==> config.mk <==
export PLATFORM = asap7
export DESIGN_NAME = ram_port_arbiter
export DESIGN_NICKNAME = d
export VERILOG_FILES = /design/src/rtl/ram_port_arbiter_pkg.sv /design/src/rtl/ram_port_arbiter_rr.sv /design/src/rtl/ram_port_arbiter.sv
export SDC_FILE = /design/constraint.sdc
export NUM_CORES = 1
export LEC_CHECK = 0
export BUFFER_PORTS_ARGS = -buffer_cell BUFx2_ASAP7_75t_R
export CORE_MARGIN = 0.5
export CORE_UTILIZATION = 54
export CORNER = TC
export CTS_CLUSTER_SIZE = 24
export DETAILED_ROUTE_END_ITERATION = 10
export PLACE_DENSITY = 0.87
export SKIP_LAST_GASP = 1
export SLEW_MARGIN = 20
export SYNTH_ARGS = -nofsm -noshare
export SYNTH_HDL_FRONTEND = slang
export SYNTH_SLANG_ARGS = --single-unit
==> constraint.sdc <==
# times in ps, capacitances in fF
create_clock -name clock -period 590 [get_ports clock]
set_input_delay 59 -clock clock [delete_from_list [all_inputs] [get_ports clock]]
set_output_delay 59 -clock clock [all_outputs]
set_load 5 [all_outputs]
==> src/rtl/ram_port_arbiter_pkg.sv <==
// Shared types and constants for the two-requester RAM port arbiter.
// State encoding and requester ids live here so all files agree.
package ram_port_arbiter_pkg;

    typedef enum logic [1:0] {
        INIT  = 2'd0,
        RUN   = 2'd1,
        CLEAR = 2'd2
    } state_t;

    localparam logic REQ0 = 1'b0;
    localparam logic REQ1 = 1'b1;

endpackage

==> src/rtl/ram_port_arbiter_rr.sv <==
// Two-way round-robin arbiter: grants on request, pointer moves
// to the other requester after every grant.
module rr_arbiter2
    import ram_port_arbiter_pkg::*;
(
    input  logic       clock,
    input  logic       reset,
    input  logic       i_en,
    input  logic [1:0] i_req,
    output logic [1:0] o_gnt
);

    logic       r_ptr;
    logic [1:0] w_gnt;

    always_comb begin
        w_gnt = 2'b00;
        if (i_en) begin
            unique case (i_req)
                2'b01:   w_gnt = 2'b01;
                2'b10:   w_gnt = 2'b10;
                2'b11:   w_gnt = (r_ptr == REQ1) ? 2'b10 : 2'b01;
                default: w_gnt = 2'b00;
            endcase
        end
    end

    always_ff @(posedge clock) begin
        if (reset) begin
            r_ptr <= REQ0;
        end else if (|w_gnt) begin
            r_ptr <= w_gnt[0] ? REQ1 : REQ0;
        end
    end

    assign o_gnt = w_gnt;

endmodule

==> src/rtl/ram_port_arbiter.sv <==
// Shares one single-port synchronous RAM between two requesters and
// sequences the whole-array clear at power-up and on request.
module ram_port_arbiter
    import ram_port_arbiter_pkg::*;
#(
    parameter int ADDR_WIDTH = 8,
    parameter int DATA_WIDTH = 4,
    parameter int CNT_WIDTH  = 16
) (
    input  logic                  clock,
    input  logic                  reset,
    input  logic                  clear_req,
    output logic                  clear_done,
    input  logic                  req0,
    input  logic                  req1,
    input  logic                  we0,
    input  logic                  we1,
    input  logic [ADDR_WIDTH-1:0] addr0,
    input  logic [ADDR_WIDTH-1:0] addr1,
    input  logic [DATA_WIDTH-1:0] wdata0,
    input  logic [DATA_WIDTH-1:0] wdata1,
    output logic                  gnt0,
    output logic                  gnt1,
    output logic                  rvalid0,
    output logic                  rvalid1,
    output logic [DATA_WIDTH-1:0] rdata,
    output logic [CNT_WIDTH-1:0]  acc_cnt0,
    output logic [CNT_WIDTH-1:0]  acc_cnt1,
    output logic                  ram_reset,
    output logic [ADDR_WIDTH-1:0] ram_address,
    output logic                  ram_read_or_write,
    output logic [DATA_WIDTH-1:0] ram_data_in,
    input  logic [DATA_WIDTH-1:0] ram_data_out
);

    state_t                r_state;
    state_t                w_next;
    logic                  r_clear_done;
    logic                  r_rd_pend;
    logic                  r_rd_id;
    logic [CNT_WIDTH-1:0]  r_cnt0;
    logic [CNT_WIDTH-1:0]  r_cnt1;
    logic                  w_arb_en;
    logic [1:0]            w_gnt;
    logic                  w_rd_issue;

    always_ff @(posedge clock) begin
        if (reset) begin
            r_state <= INIT;
        end else begin
            r_state <= w_next;
        end
    end

    // A clear request in RUN takes the cycle away from arbitration.
    always_comb begin
        w_next   = r_state;
        w_arb_en = 1'b0;
        unique case (r_state)
            INIT:    w_next = RUN;
            RUN: begin
                if (clear_req) begin
                    w_next = CLEAR;
                end else begin
                    w_arb_en = 1'b1;
                end
            end
            CLEAR:   w_next = RUN;
            default: w_next = INIT;
        endcase
    end

    rr_arbiter2 u_arb (
        .clock (clock),
        .reset (reset),
        .i_en  (w_arb_en),
        .i_req ({req1, req0}),
        .o_gnt (w_gnt)
    );

    assign gnt0 = w_gnt[0];
    assign gnt1 = w_gnt[1];

    always_comb begin
        ram_address       = '0;
        ram_read_or_write = 1'b0;
        ram_data_in       = '0;
        if (w_gnt[0]) begin
            ram_address       = addr0;
            ram_read_or_write = we0;
            ram_data_in       = wdata0;
        end else if (w_gnt[1]) begin
            ram_address       = addr1;
            ram_read_or_write = we1;
            ram_data_in       = wdata1;
        end
    end

    assign ram_reset  = (r_state == INIT) || (r_state == CLEAR);
    assign w_rd_issue = (w_gnt[0] && !we0) || (w_gnt[1] && !we1);

    always_ff @(posedge clock) begin
        if (reset) begin
            r_clear_done <= 1'b0;
            r_rd_pend    <= 1'b0;
            r_rd_id      <= REQ0;
        end else begin
            r_clear_done <= ram_reset;
            r_rd_pend    <= w_rd_issue;
            if (|w_gnt) begin
                r_rd_id <= w_gnt[1] ? REQ1 : REQ0;
            end
        end
    end

    always_ff @(posedge clock) begin
        if (reset) begin
            r_cnt0 <= '0;
            r_cnt1 <= '0;
        end else begin
            if (w_gnt[0] && (r_cnt0 != '1)) begin
                r_cnt0 <= r_cnt0 + CNT_WIDTH'(1);
            end
            if (w_gnt[1] && (r_cnt1 != '1)) begin
                r_cnt1 <= r_cnt1 + CNT_WIDTH'(1);
            end
        end
    end

    assign clear_done = r_clear_done;
    assign rvalid0    = r_rd_pend && (r_rd_id == REQ0);
    assign rvalid1    = r_rd_pend && (r_rd_id == REQ1);
    assign rdata      = r_rd_pend ? ram_data_out : '0;
    assign acc_cnt0   = r_cnt0;
    assign acc_cnt1   = r_cnt1;

endmodule

### After elaboration in Yosys (flattened, before gate mapping)

Index checks and enable logic that the tools add are counted.

* $add $sub $neg: 2
* reductions and logical operators: 13
* equal/unequal tests: 8
* bitwise logic cells: 1
* muxes and demuxes: 16

Operator list (count)
* adder 16 x 1 -> 16 bit (second input constant): 2
* != test 16 bit (second input constant): 2
* 2-to-1 mux 8 bit: 2
* 2-to-1 mux 4 bit: 3
* equality test 2 bit (second input constant): 3
* logical AND 1 bit: 6
* 2-to-1 mux 1 bit: 6
* 2-to-1 mux 2 bit: 3
* case mux 2 bit (3 select lines): 1
* equality test 2 x 1 -> 1 bit (second input constant): 2
* case mux 2 bit (2 select lines): 1
* OR reduction 2 bit: 2
* zero test 1 bit: 2
* zero test 2 bit: 1
* logical OR 1 bit: 2
* != test 2 bit (second input constant): 1
* inverter 1 bit: 1

* output and inout bits: 55
* word-level logic and storage cells: 47
* input bits: 35
* register bits after elaboration: 38

### Longest topological paths before layout

Gate-level depths: netlist of run 1.

* depth after elaboration: 5
* gate-level depth with buffers: 7
* gate-level depth less buffers: 6

### By module

A second synthesis of run 1 with hierarchy kept.

* cells, all modules: 258
* area, all modules: 31.420 sq um

By module, submodules not included
* ram_port_arbiter: instances 1, sequential area each 10.789 sq um, cells each 249, area each 30.443 sq um
* rr_arbiter2: instances 1, sequential area each 0.292 sq um, cells each 9, area each 0.977 sq um

### Least setup slack after synthesis of run 1

Ideal clock, no wire load.

* path kind: register -> output
* start point: reg u_arb.r_ptr
* end point: out ram_address[0]
* data arrival time: 275.6 ps
* cell stages (with the launch flop): 7
* required time: 531.0 ps
* setup slack: 255.4 ps
* path buffers: 2
* cells stage by stage: DFFHQNx1 -> AND2x2 -> OR5x1 -> BUFx2 -> INVx2 -> BUFx2 -> AO32x1

* word-level cells in the longest chain between the ends: 5

Ends and longest elaborated chain
* start, declared: RTL line ram_port_arbiter_rr.sv:13 `logic r_ptr;`
* start signal, assigned: RTL line ram_port_arbiter_rr.sv:32 `r_ptr <= w_gnt[0] ? REQ1 : REQ0;`
* 2-to-1 mux 2 bit: RTL line ram_port_arbiter_rr.sv:22 `2'b11: w_gnt = (r_ptr == REQ1) ? 2'b10 : 2'b01;`
* case mux 2 bit (3 select lines): RTL line ram_port_arbiter_rr.sv:19 `unique case (i_req)`
* 2-to-1 mux 2 bit: RTL line ram_port_arbiter_rr.sv:18 `if (i_en) begin`
* via gnt1: RTL line ram_port_arbiter.sv:23 `output logic gnt1,`
* 2-to-1 mux 8 bit: RTL line ram_port_arbiter.sv:92 `end else if (w_gnt[1]) begin`
* 2-to-1 mux 8 bit: RTL line ram_port_arbiter.sv:88 `if (w_gnt[0]) begin`
* end, declared: RTL line ram_port_arbiter.sv:30 `output logic [ADDR_WIDTH-1:0] ram_address,`

The timed path passes the listed nets, and every way through them passes these cells.

### Worst setup path in the final report of run 1

* start point: reg u_arb.r_ptr
* end point: out ram_address[2]

* word-level cells in the longest chain between the ends: 5

Ends and longest elaborated chain (RTL line)
* 2-to-1 mux 2 bit *: ram_port_arbiter_rr.sv:22
* case mux 2 bit (3 select lines) *: ram_port_arbiter_rr.sv:19
* 2-to-1 mux 2 bit *: ram_port_arbiter_rr.sv:18
* 2-to-1 mux 8 bit: ram_port_arbiter.sv:92
* 2-to-1 mux 8 bit *: ram_port_arbiter.sv:88

Mark *: on every way between the ends. The rest lies on a longest branch, timed or not.

==> results.json, run 1 <==
{
  "critPathKind": "flop to primary output",
  "hold_path.class": "primary input to flop",
  "grt_max_degree": 29,
  "synth-seq-cells": 38,
  "wl_m2_microns": 220,
  "clk_path_buf_depth": 2,
  "die_y_microns": 8.46,
  "end_kind": "primary output",
  "pwr-share-seq_pct": 49.3,
  "syn2layout_area_growth_pct": 27.9,
  "synth_top_area_share_pct": 36.9,
  "cts_made_buffers": 5,
  "place_congestion": 0.508,
  "hpwlAfterDp_microns": 460,
  "required_ps": 531,
  "clock_sinks": 38,
  "tightest_slew_ps": 184,
  "grt_pass1_vias": 2411,
  "synth_comb_area_leader": "simple AND/OR/NAND/NOR gates",
  "cp_max_fo": 18,
  "layout-drive-gt1-share_pct": 42.9,
  "final-hold-violation-count": 0,
  "synth_top_area_cell": "DFFHQNx1",
  "syn_area_per_cell_sq_um": 0.122,
  "route.final.wire_length_microns": 624,
  "route.m3.wl_microns": 301,
  "crit_chain": "AND2x2 > OR5x1 > INVx2 > AO32x1 > BUFx2",
  "yosys_warnings": 1,
  "r2r_cells": 6,
  "cts_resized": 0,
  "synth_area_leaders": "DFFHQNx1 (37%), INVx1 (6.6%), AO32x1 (5.4%)",
  "antenna_cells": 0,
  "h-tree-depth": 2,
  "fin_tns_setup_ps": 0,
  "nNetsFinal": 367,
  "p_sw_uw": 37.6,
  "die_w_microns": 8.46,
  "maxCapViolations": 0,
  "vias_per_cell": 6.76,
  "drt_first_pass_iters": 3,
  "clockRootBuffer": "BUFx2",
  "power.density_nw_per_um2": 4080,
  "netlist_area_sq_um": 30.0,
  "grt_pass1_wl_microns": 969,
  "finalCritPeriodShare_pct": 67.5,
  "syn_nets": 282,
  "max_freq_mhz": 2510,
  "clk_pin_slew_ps": 37,
  "intPower_uw": 119,
  "clock_skew_ps": 6.29,
  "clk_latency_ps": 56,
  "synth_cells": 247,
  "cp.depth": 5,
  "rsz0062_at_grt": "false",
  "final_max_slew_viol_count": 0,
  "p_total_uw": 157,
  "synth_compound_area_share_pct": 21.8,
  "max-slew-margin-rel_pct": 42.6,
  "worst_path_largest_cell_delay_ps": 73,
  "route.vias.total": 2616,
  "start_kind": "flop",
  "wl_m4_microns": 54,
  "setup_viol": 0,
  "min_path_cells": 2,
  "synth-adder-area-share_pct": 0,
  "outcome": "finished, final reports clean",
  "initial_core_util_pct": 55.7,
  "grt_remaining_overflow": 0,
  "path_delay_family": "simple AND/OR/NAND/NOR gates",
  "coreArea_sq_um": 53.9,
  "first_iter_violations": 16,
  "dieArea_sq_um": 71.5,
  "cts_hold_buf": 0,
  "p_leak_uw": 0.0366,
  "hold_ws_ps": 21.0,
  "io_pins": 90,
  "synth_xor_area_share_pct": 2.67,
  "switching_share_pct": 24.0,
  "synth-simple-area-share_pct": 29.2,
  "yosysMostFrequentCell": "INVx1",
  "grtUsageTotal_pct": 10.8,
  "wl_per_cell_microns": 1.61,
  "ant_nets": 0,
  "max-vdd-ir-drop_v": 0.00135,
  "cp.arrival_ps": 339,
  "crit_buf_inv": 2,
  "synthArstFlopShare_pct": 0,
  "top_layer_used": "M5",
  "ys_types": 26,
  "ys_dominant_reg_cell": "DFFHQNx1",
  "synth_common_cells": "INVx1 (45), DFFHQNx1 (38), OR4x1 (15)",
  "tritoncts": "built",
  "fin_crit_ps": 398,
  "slowest_stage": "DFFHQNx1",
  "pwr-share-clk_pct": 40.0,
  "fp-row-count": 27,
  "combinationalPowerShare_pct": 10.7,
  "drc": 0,
  "post-cts-setup-buffers": 0,
  "port_buffers": 89,
  "yosysSeqAreaShare_pct": 36.9
}
## registers in the layout (all words and copies together) (netlist names)
signal,flops
acc_cnt0,16
acc_cnt1,16
clear_done,1
r_rd_id,1
r_rd_pend,1
r_state,2
u_arb.r_ptr,1
## cell type report
class	instances	area, sq um
multi-input cells	152	16.1
fillers	297	15.5
flip-flops and latches	38	11.1
repair buffers	89	6.49
inverters	46	2.03
well taps	54	1.57
clock buffers	8	1.12
## cells by family after synthesis
family | after synthesis
flip-flops | 38
buffers and inverters | 57
XOR/XNOR | 5
AO/OA/AOI/OAI | 56
AND/OR/NAND/NOR | 91
## layer usage
layer | global-route usage, % | vias to the layer above
M3 | 22.2 | 164
M2 | 21.8 | 1348
M6 | 0 | 0
M4 | 3.43 | 65
M7 | 0 | -
M1 | - | 1039
M5 | 5.10 | 0
## cells in the final DEF, fill, tap and decap left out, types with 3 or more instances in the layout
cell type,synthesis,final
BUFx2,11,94
INVx1,45,45
DFFHQNx1,38,38
OR4x1,15,15
AND2x2,14,14
AO32x1,14,14
OR3x1,13,13
AND3x1,11,11
OA21x2,10,10
NOR2x1,10,10
OA211x2,9,9
NAND2x1,8,8
OAI21x1,8,8
OR5x1,7,7
AO21x1,6,6
XNOR2x2,5,5
OR2x2,4,4
AOI21x1,4,4
AOI211x1,4,4
AND4x1,3,3
NOR3x1,3,3
## power by group through the flow
stage               Clock [uW]  Sequential, uW  Combinational [uW]
detailed placement           0            80.8                16.6
floorplan                    0            81.0                10.1
CTS                       62.9            77.3                16.7
global route              65.5            77.3                17.3
global placement             0            80.8                16.4
finish                    62.7            77.3                16.7
## path summary, 6_finish.rpt
kind                    end  slack [ps]         start
max          ram_address[2]         192   u_arb.r_ptr
min              r_state[1]          21     clear_req
max reg2reg    acc_cnt1[13]         256   u_arb.r_ptr
min reg2reg    acc_cnt1[15]          56  acc_cnt1[15]
## stage by stage
step	utilization [%]	setup WS [ps]	std cells	area, sq um
after detailed placement	69.1	253	379	37.3
final	71.2	192	387	38.4
after floorplan	-	255	247	30.0
after CTS	71.2	194	387	38.4
after global placement	69.1	256	379	37.3
after global routing	71.2	183	387	38.4
Note: power is estimated with default switching activity, not from simulation.
==> inputs of run 2 (changes only) <==
--- a/config.mk
+++ b/config.mk
@@ -7,11 +7,11 @@
 export LEC_CHECK = 0
 export BUFFER_PORTS_ARGS = -buffer_cell BUFx2_ASAP7_75t_R
 export CORE_MARGIN = 0.5
-export CORE_UTILIZATION = 54
+export CORE_UTILIZATION = 50
 export CORNER = TC
 export CTS_CLUSTER_SIZE = 24
 export DETAILED_ROUTE_END_ITERATION = 10
-export PLACE_DENSITY = 0.87
+export PLACE_DENSITY = 0.81
 export SKIP_LAST_GASP = 1
 export SLEW_MARGIN = 20
 export SYNTH_ARGS = -nofsm -noshare
==> constraint.sdc (replaced) <==
# times in ps, capacitances in fF
create_clock -name clock -period 405 [get_ports clock]
set_input_delay 40.5 -clock clock [delete_from_list [all_inputs] [get_ports clock]]
set_output_delay 40.5 -clock clock [all_outputs]
set_load 5 [all_outputs]
==> run 2 against run 1 <==
Net effect:
- global-route usage decreased by 1.1 points
- largest cell class unchanged
- sequential power increased by 46%
- largest power group unchanged
- combinational power increased by 44%
- worst setup slack got worse by 170 ps
- wire length decreased by 5.3%
==> results.json, run 2 (synthesis gave the netlist of run 1 again) <==
{
  "outcome": "finished, final reports clean",
  "drt_first_pass_iters": 2,
  "ant_nets": 0,
  "route.final.wire_length_microns": 591,
  "use_m4_pct": 4.63,
  "p_total_uw": 203,
  "grt.busiest_layer": "M2",
  "vias_per_cell": 6.58,
  "end_kind": "primary output",
  "pwr-share-clk_pct": 32.5,
  "clock_sinks": 38,
  "setup_viol": 0,
  "tightest_slew_ps": 178,
  "coreArea_sq_um": 58.0,
  "clock_skew_ps": 5.45,
  "initial_core_util_pct": 51.8,
  "cts_resized": 0,
  "grt_remaining_overflow": 0,
  "place_congestion": 0.550,
  "hold_start": "clear_req",
  "utilization_pct": 65.7,
  "r2r_cells": 6,
  "die_w_microns": 8.75,
  "max-vdd-ir-drop_v": 0.00174,
  "drc": 0,
  "clockRootBuffer": "BUFx2",
  "min_path_cells": 2,
  "register_area_sq_um": 11.1,
  "max_freq_mhz": 2640,
  "reg2reg_from": "u_arb.r_ptr",
  "pwr-share-seq_pct": 55.6,
  "multi_input_comb_area_sq_um": 16.1,
  "first_iter_violations": 38,
  "wl_per_cell_microns": 1.52,
  "worst_r2r_endpoint": "acc_cnt1[13]",
  "grt_use_m2_pct": 21.5,
  "grt_max_degree": 29,
  "wl_m2_microns": 236,
  "critPathKind": "flop to primary output",
  "post-cts-setup-buffers": 0,
  "r2r_slack_ps": 69,
  "hold_path.class": "primary input to flop",
  "h-tree-depth": 2,
  "fp-row-count": 28,
  "intPower_uw": 152,
  "p_leak_uw": 0.0359,
  "route.m3.wl_microns": 264,
  "combinationalPowerShare_pct": 11.9,
  "rsz0062_at_grt": "false",
  "p_sw_uw": 51.3,
  "final_cell_mix": "BUFx2 (95), INVx1 (45), DFFHQNx1 (38), OR4x1 (15)",
  "cts_made_buffers": 5,
  "fin_tns_setup_ps": 0,
  "final_max_slew_viol_count": 0,
  "grtUsageTotal_pct": 9.64,
  "clk_pin_slew_ps": 36,
  "switching_share_pct": 25.3,
  "route.vias.total": 2558,
  "finalCritPeriodShare_pct": 93.4,
  "fin_crit_ps": 378,
  "port_buffers": 89,
  "cts_hold_buf": 0,
  "power.density_nw_per_um2": 5320,
  "cp.arrival_ps": 338,
  "required_ps": 365,
  "nNetsFinal": 367,
  "min_to": "r_state[1]",
  "dieArea_sq_um": 76.5,
  "start_kind": "flop",
  "maxCapViolations": 0,
  "globalRoutem3Util_pct": 17.7,
  "grt_pass1_wl_microns": 978,
  "hpwlAfterDp_microns": 462,
  "wl_m4_microns": 68,
  "tritoncts": "built",
  "syn2layout_area_growth_pct": 26.9,
  "die_y_microns": 8.75,
  "layout-drive-gt1-share_pct": 42.9,
  "grt_pass1_vias": 2378,
  "final-hold-violation-count": 0,
  "antenna_cells": 0,
  "fill_cells": 358,
  "hold_ws_ps": 3.66,
  "post-place-ws_ps": 79.2,
  "clk_latency_ps": 54,
  "cp_max_fo": 18,
  "io_pins": 90,
  "layout_commonest_cell": "BUFx2",
  "max-slew-margin-rel_pct": 44.3,
  "clk_path_buf_depth": 2,
  "setup_ws_ps": 26.6
}
-- run 2: cell count changes in the layout (fill, tap and decap cells not counted) --
cell | before | now
BUFx2 | 94 | 95
BUFx24 | 1 | 0
-- run 2: per-layer routing --
layer	vias to the layer above	share of wire [%]
M1	1039	-
M2	1292	40
M3	187	45
M4	40	12
M5	0	3.7
M6	0	0
M7	-	0
-- run 2: power groups by stage --
| stage | clock, uW | combinational, uW | sequential, uW |
|---|---|---|---|
| floorplan | 0 | 14.8 | 118 |
| global placement | 0 | 23.9 | 118 |
| detailed placement | 0 | 24.1 | 118 |
| CTS | 66.5 | 24.2 | 113 |
| global route | 69.4 | 25.1 | 113 |
| finish | 66.0 | 24.1 | 113 |
-- run 2: cell type report --
class,instances,area share [%]
clock buffer,8,1.99
inverter,46,5.32
multi-input combinational,152,42.3
sequential,38,29.1
tap,56,4.29
timing repair buffer,89,17.0
-- run 2: worst max-delay path, stage by stage (launching register included) --
cell and delay (ps):
DFFHQNx1 72, AND2x2 31, OR5x1 67, INVx2 44
AO32x1 38, BUFx2 29
-- run 2: how the worst max path moves through the flow --
stage / startpoint / to / depth (start not counted) / slack (ps)
2_1_floorplan: u_arb.r_ptr / ram_address[0] / 6 / 89
3_3_place_gp: u_arb.r_ptr / acc_cnt1[13] / 6 / 85
3_5_place_dp: u_arb.r_ptr / acc_cnt1[13] / 6 / 79
4_1_cts: u_arb.r_ptr / ram_address[4] / 5 / 29
5_1_grt: u_arb.r_ptr / ram_address[4] / 5 / 17
6_report: u_arb.r_ptr / ram_address[4] / 5 / 27
-- run 2: metrics by stage --
stage | cell area [sq um] | instances
final | 38.1 | 389
after global routing | 38.1 | 389
after floorplan | 30.0 | 247
after CTS | 38.1 | 389
after detailed placement | 37.3 | 381
after global placement | 37.3 | 381
==> inputs of run 3 (changes only) <==
--- a/config.mk
+++ b/config.mk
@@ -11,6 +11,7 @@
 export CORNER = TC
 export CTS_CLUSTER_SIZE = 24
 export DETAILED_ROUTE_END_ITERATION = 10
+export GPL_TIMING_DRIVEN = 0
 export PLACE_DENSITY = 0.81
 export SKIP_LAST_GASP = 1
 export SLEW_MARGIN = 20
==> run 3 against run 2 <==
Net effect:
- sequential share of layout area down 0.42 points
- via count rose by 2.0%
- critical path depth is 2 higher
- clock power shrank 21%
- clock skew fell by 0.62 ps
- sequential power is essentially flat
- critical path type unchanged
- largest cell class unchanged
==> results.json, run 3 (synthesis gave the netlist of run 1 again) <==
{
  "p_total_uw": 190,
  "cts_made_buffers": 5,
  "syn2layout_area_growth_pct": 28.8,
  "clock_sinks": 38,
  "switching_share_pct": 26.4,
  "tritoncts": "built",
  "clock_skew_ps": 4.83,
  "place_congestion": 0.565,
  "drc": 0,
  "layout-drive-gt1-share_pct": 44.6,
  "wl_per_cell_microns": 1.53,
  "slowest_stage": "DFFHQNx1",
  "cpMostUsedCell": "BUFx2",
  "layout_commonest_cell": "BUFx2",
  "drt_first_pass_iters": 3,
  "first_iter_violations": 60,
  "final_cell_mix": "BUFx2 (107), INVx1 (45), DFFHQNx1 (38), OR4x1 (15)",
  "fin_tns_setup_ps": 0,
  "pwr-share-seq_pct": 59.2,
  "initial_core_util_pct": 51.8,
  "start_kind": "flop",
  "hpwlAfterDp_microns": 478,
  "reg2reg_from": "acc_cnt1[1]",
  "nNetsFinal": 378,
  "grt_max_degree": 11,
  "route.final.wire_length_microns": 612,
  "fin_crit_ps": 389,
  "dieArea_sq_um": 76.5,
  "finalCritPeriodShare_pct": 96.0,
  "cts_resized": 0,
  "required_ps": 365,
  "endpoint": "ram_address[5]",
  "port_buffers": 89,
  "pwr-share-clk_pct": 27.4,
  "fp-row-count": 28,
  "crit_chain": "AND2x2 > OR5x1 > BUFx2 > INVx2 > BUFx2 > AO32x1 > BUFx2",
  "final_max_slew_viol_count": 0,
  "end_kind": "primary output",
  "critPathKind": "flop to primary output",
  "cp.arrival_ps": 348,
  "setup_viol": 0,
  "p_sw_uw": 50.2,
  "max-vdd-ir-drop_v": 0.00177,
  "r2r_cells": 5,
  "max_freq_mhz": 2570,
  "vias_per_cell": 6.54,
  "route.vias.total": 2608,
  "grt_pass1_wl_microns": 1020,
  "cp_max_fo": 10,
  "die_w_microns": 8.75,
  "intPower_uw": 140,
  "final-hold-violation-count": 0,
  "h-tree-depth": 2,
  "power.density_nw_per_um2": 4930,
  "r2r_slack_ps": 85,
  "rsz0062_at_grt": "false",
  "coreArea_sq_um": 58.0,
  "io_pins": 90,
  "clk_path_buf_depth": 2,
  "antenna_cells": 0,
  "die_y_microns": 8.75,
  "combinationalPowerShare_pct": 13.4,
  "min_path_cells": 2,
  "max-slew-margin-rel_pct": 79.6,
  "maxCapViolations": 0,
  "grtUsageTotal_pct": 10.0,
  "grt_remaining_overflow": 0,
  "hold_path.class": "primary input to flop",
  "worst_path_largest_cell_delay_ps": 70,
  "clk_latency_ps": 52,
  "p_leak_uw": 0.0367,
  "worst_r2r_endpoint": "acc_cnt1[15]",
  "grt_pass1_vias": 2513,
  "crit_start": "u_arb.r_ptr",
  "ant_nets": 0,
  "clockRootBuffer": "BUFx2",
  "tightest_slew_ps": 65.3,
  "post-cts-setup-buffers": 0,
  "cts_hold_buf": 0,
  "clk_pin_slew_ps": 34,
  "outcome": "finished, final reports clean"
}
[run 3: cell types whose count changed in the layout (fill, tap and decap cells not counted)]
cell,before,now
BUFx2,95,107
BUFx10,1,0
BUFx4f,1,0
[run 3: worst max-delay path, delay by kind of cell, from the launching register on]
kind,cells,cell delay [ps]
simple gates,2,76
flops,1,70
compound gates,1,30
buf+inv,4,118
[run 3: layout make-up]
cell class	count	area (sq um)
fillers	371	19.3
multi-input cells	152	16.1
inverters	46	2.03
clock buffers	7	0.510
repair buffers	89	6.49
well taps	56	1.63
flip-flops and latches	38	11.1
plain buffers	11	0.802
[run 3: worst min path at each step]
stage / from / end / slack (ps)
final: clear_req / r_state[1] / 4
after global placement: acc_cnt1[15] / acc_cnt1[15] / 57
after floorplan: clear_req / r_state[1] / 44
after global routing: clear_req / r_state[1] / 2
after detailed placement: acc_cnt1[15] / acc_cnt1[15] / 58
after CTS: clear_req / r_state[1] / 4
[run 3: power groups by stage]
stage / logic, uW / registers, uW / clock network [uW]
after floorplan: 14.8 / 118 / 0
after global placement: 25.1 / 118 / 0
after detailed placement: 25.4 / 118 / 0
after CTS: 25.5 / 113 / 52.5
after global routing: 26.5 / 113 / 54.8
final: 25.4 / 113 / 52.3
[run 3: per-layer routing]
metal / global-route usage (%) / vias to the layer above / share of wire [%] / wire (microns)
M7: 0 / - / 0 / 0
M3: 18.7 / 197 / 44 / 272
M4: 4.79 / 36 / 13 / 78
M2: 22.3 / 1315 / 39 / 238
M5: 3.43 / 0 / 3.8 / 23
M6: 0 / 0 / 0 / 0
M1: - / 1060 / - / -
[run 3: stage by stage]
stage / setup slack (ps) / hold slack (ps) / std cells / cell area, sq um / util (%)
3_5_place_dp: 78.3 / 58.4 / 392 / 38.1 / 65.8
4_1_cts: 13.9 / 3.77 / 399 / 38.7 / 66.7
3_3_place_gp: 79.7 / 56.8 / 392 / 38.1 / 65.8
2_1_floorplan: 88.9 / 44.1 / 247 / 30.0 / -
6_report: 16.2 / 4.29 / 399 / 38.7 / 66.7
5_1_grt: 3.55 / 1.94 / 399 / 38.7 / 66.7
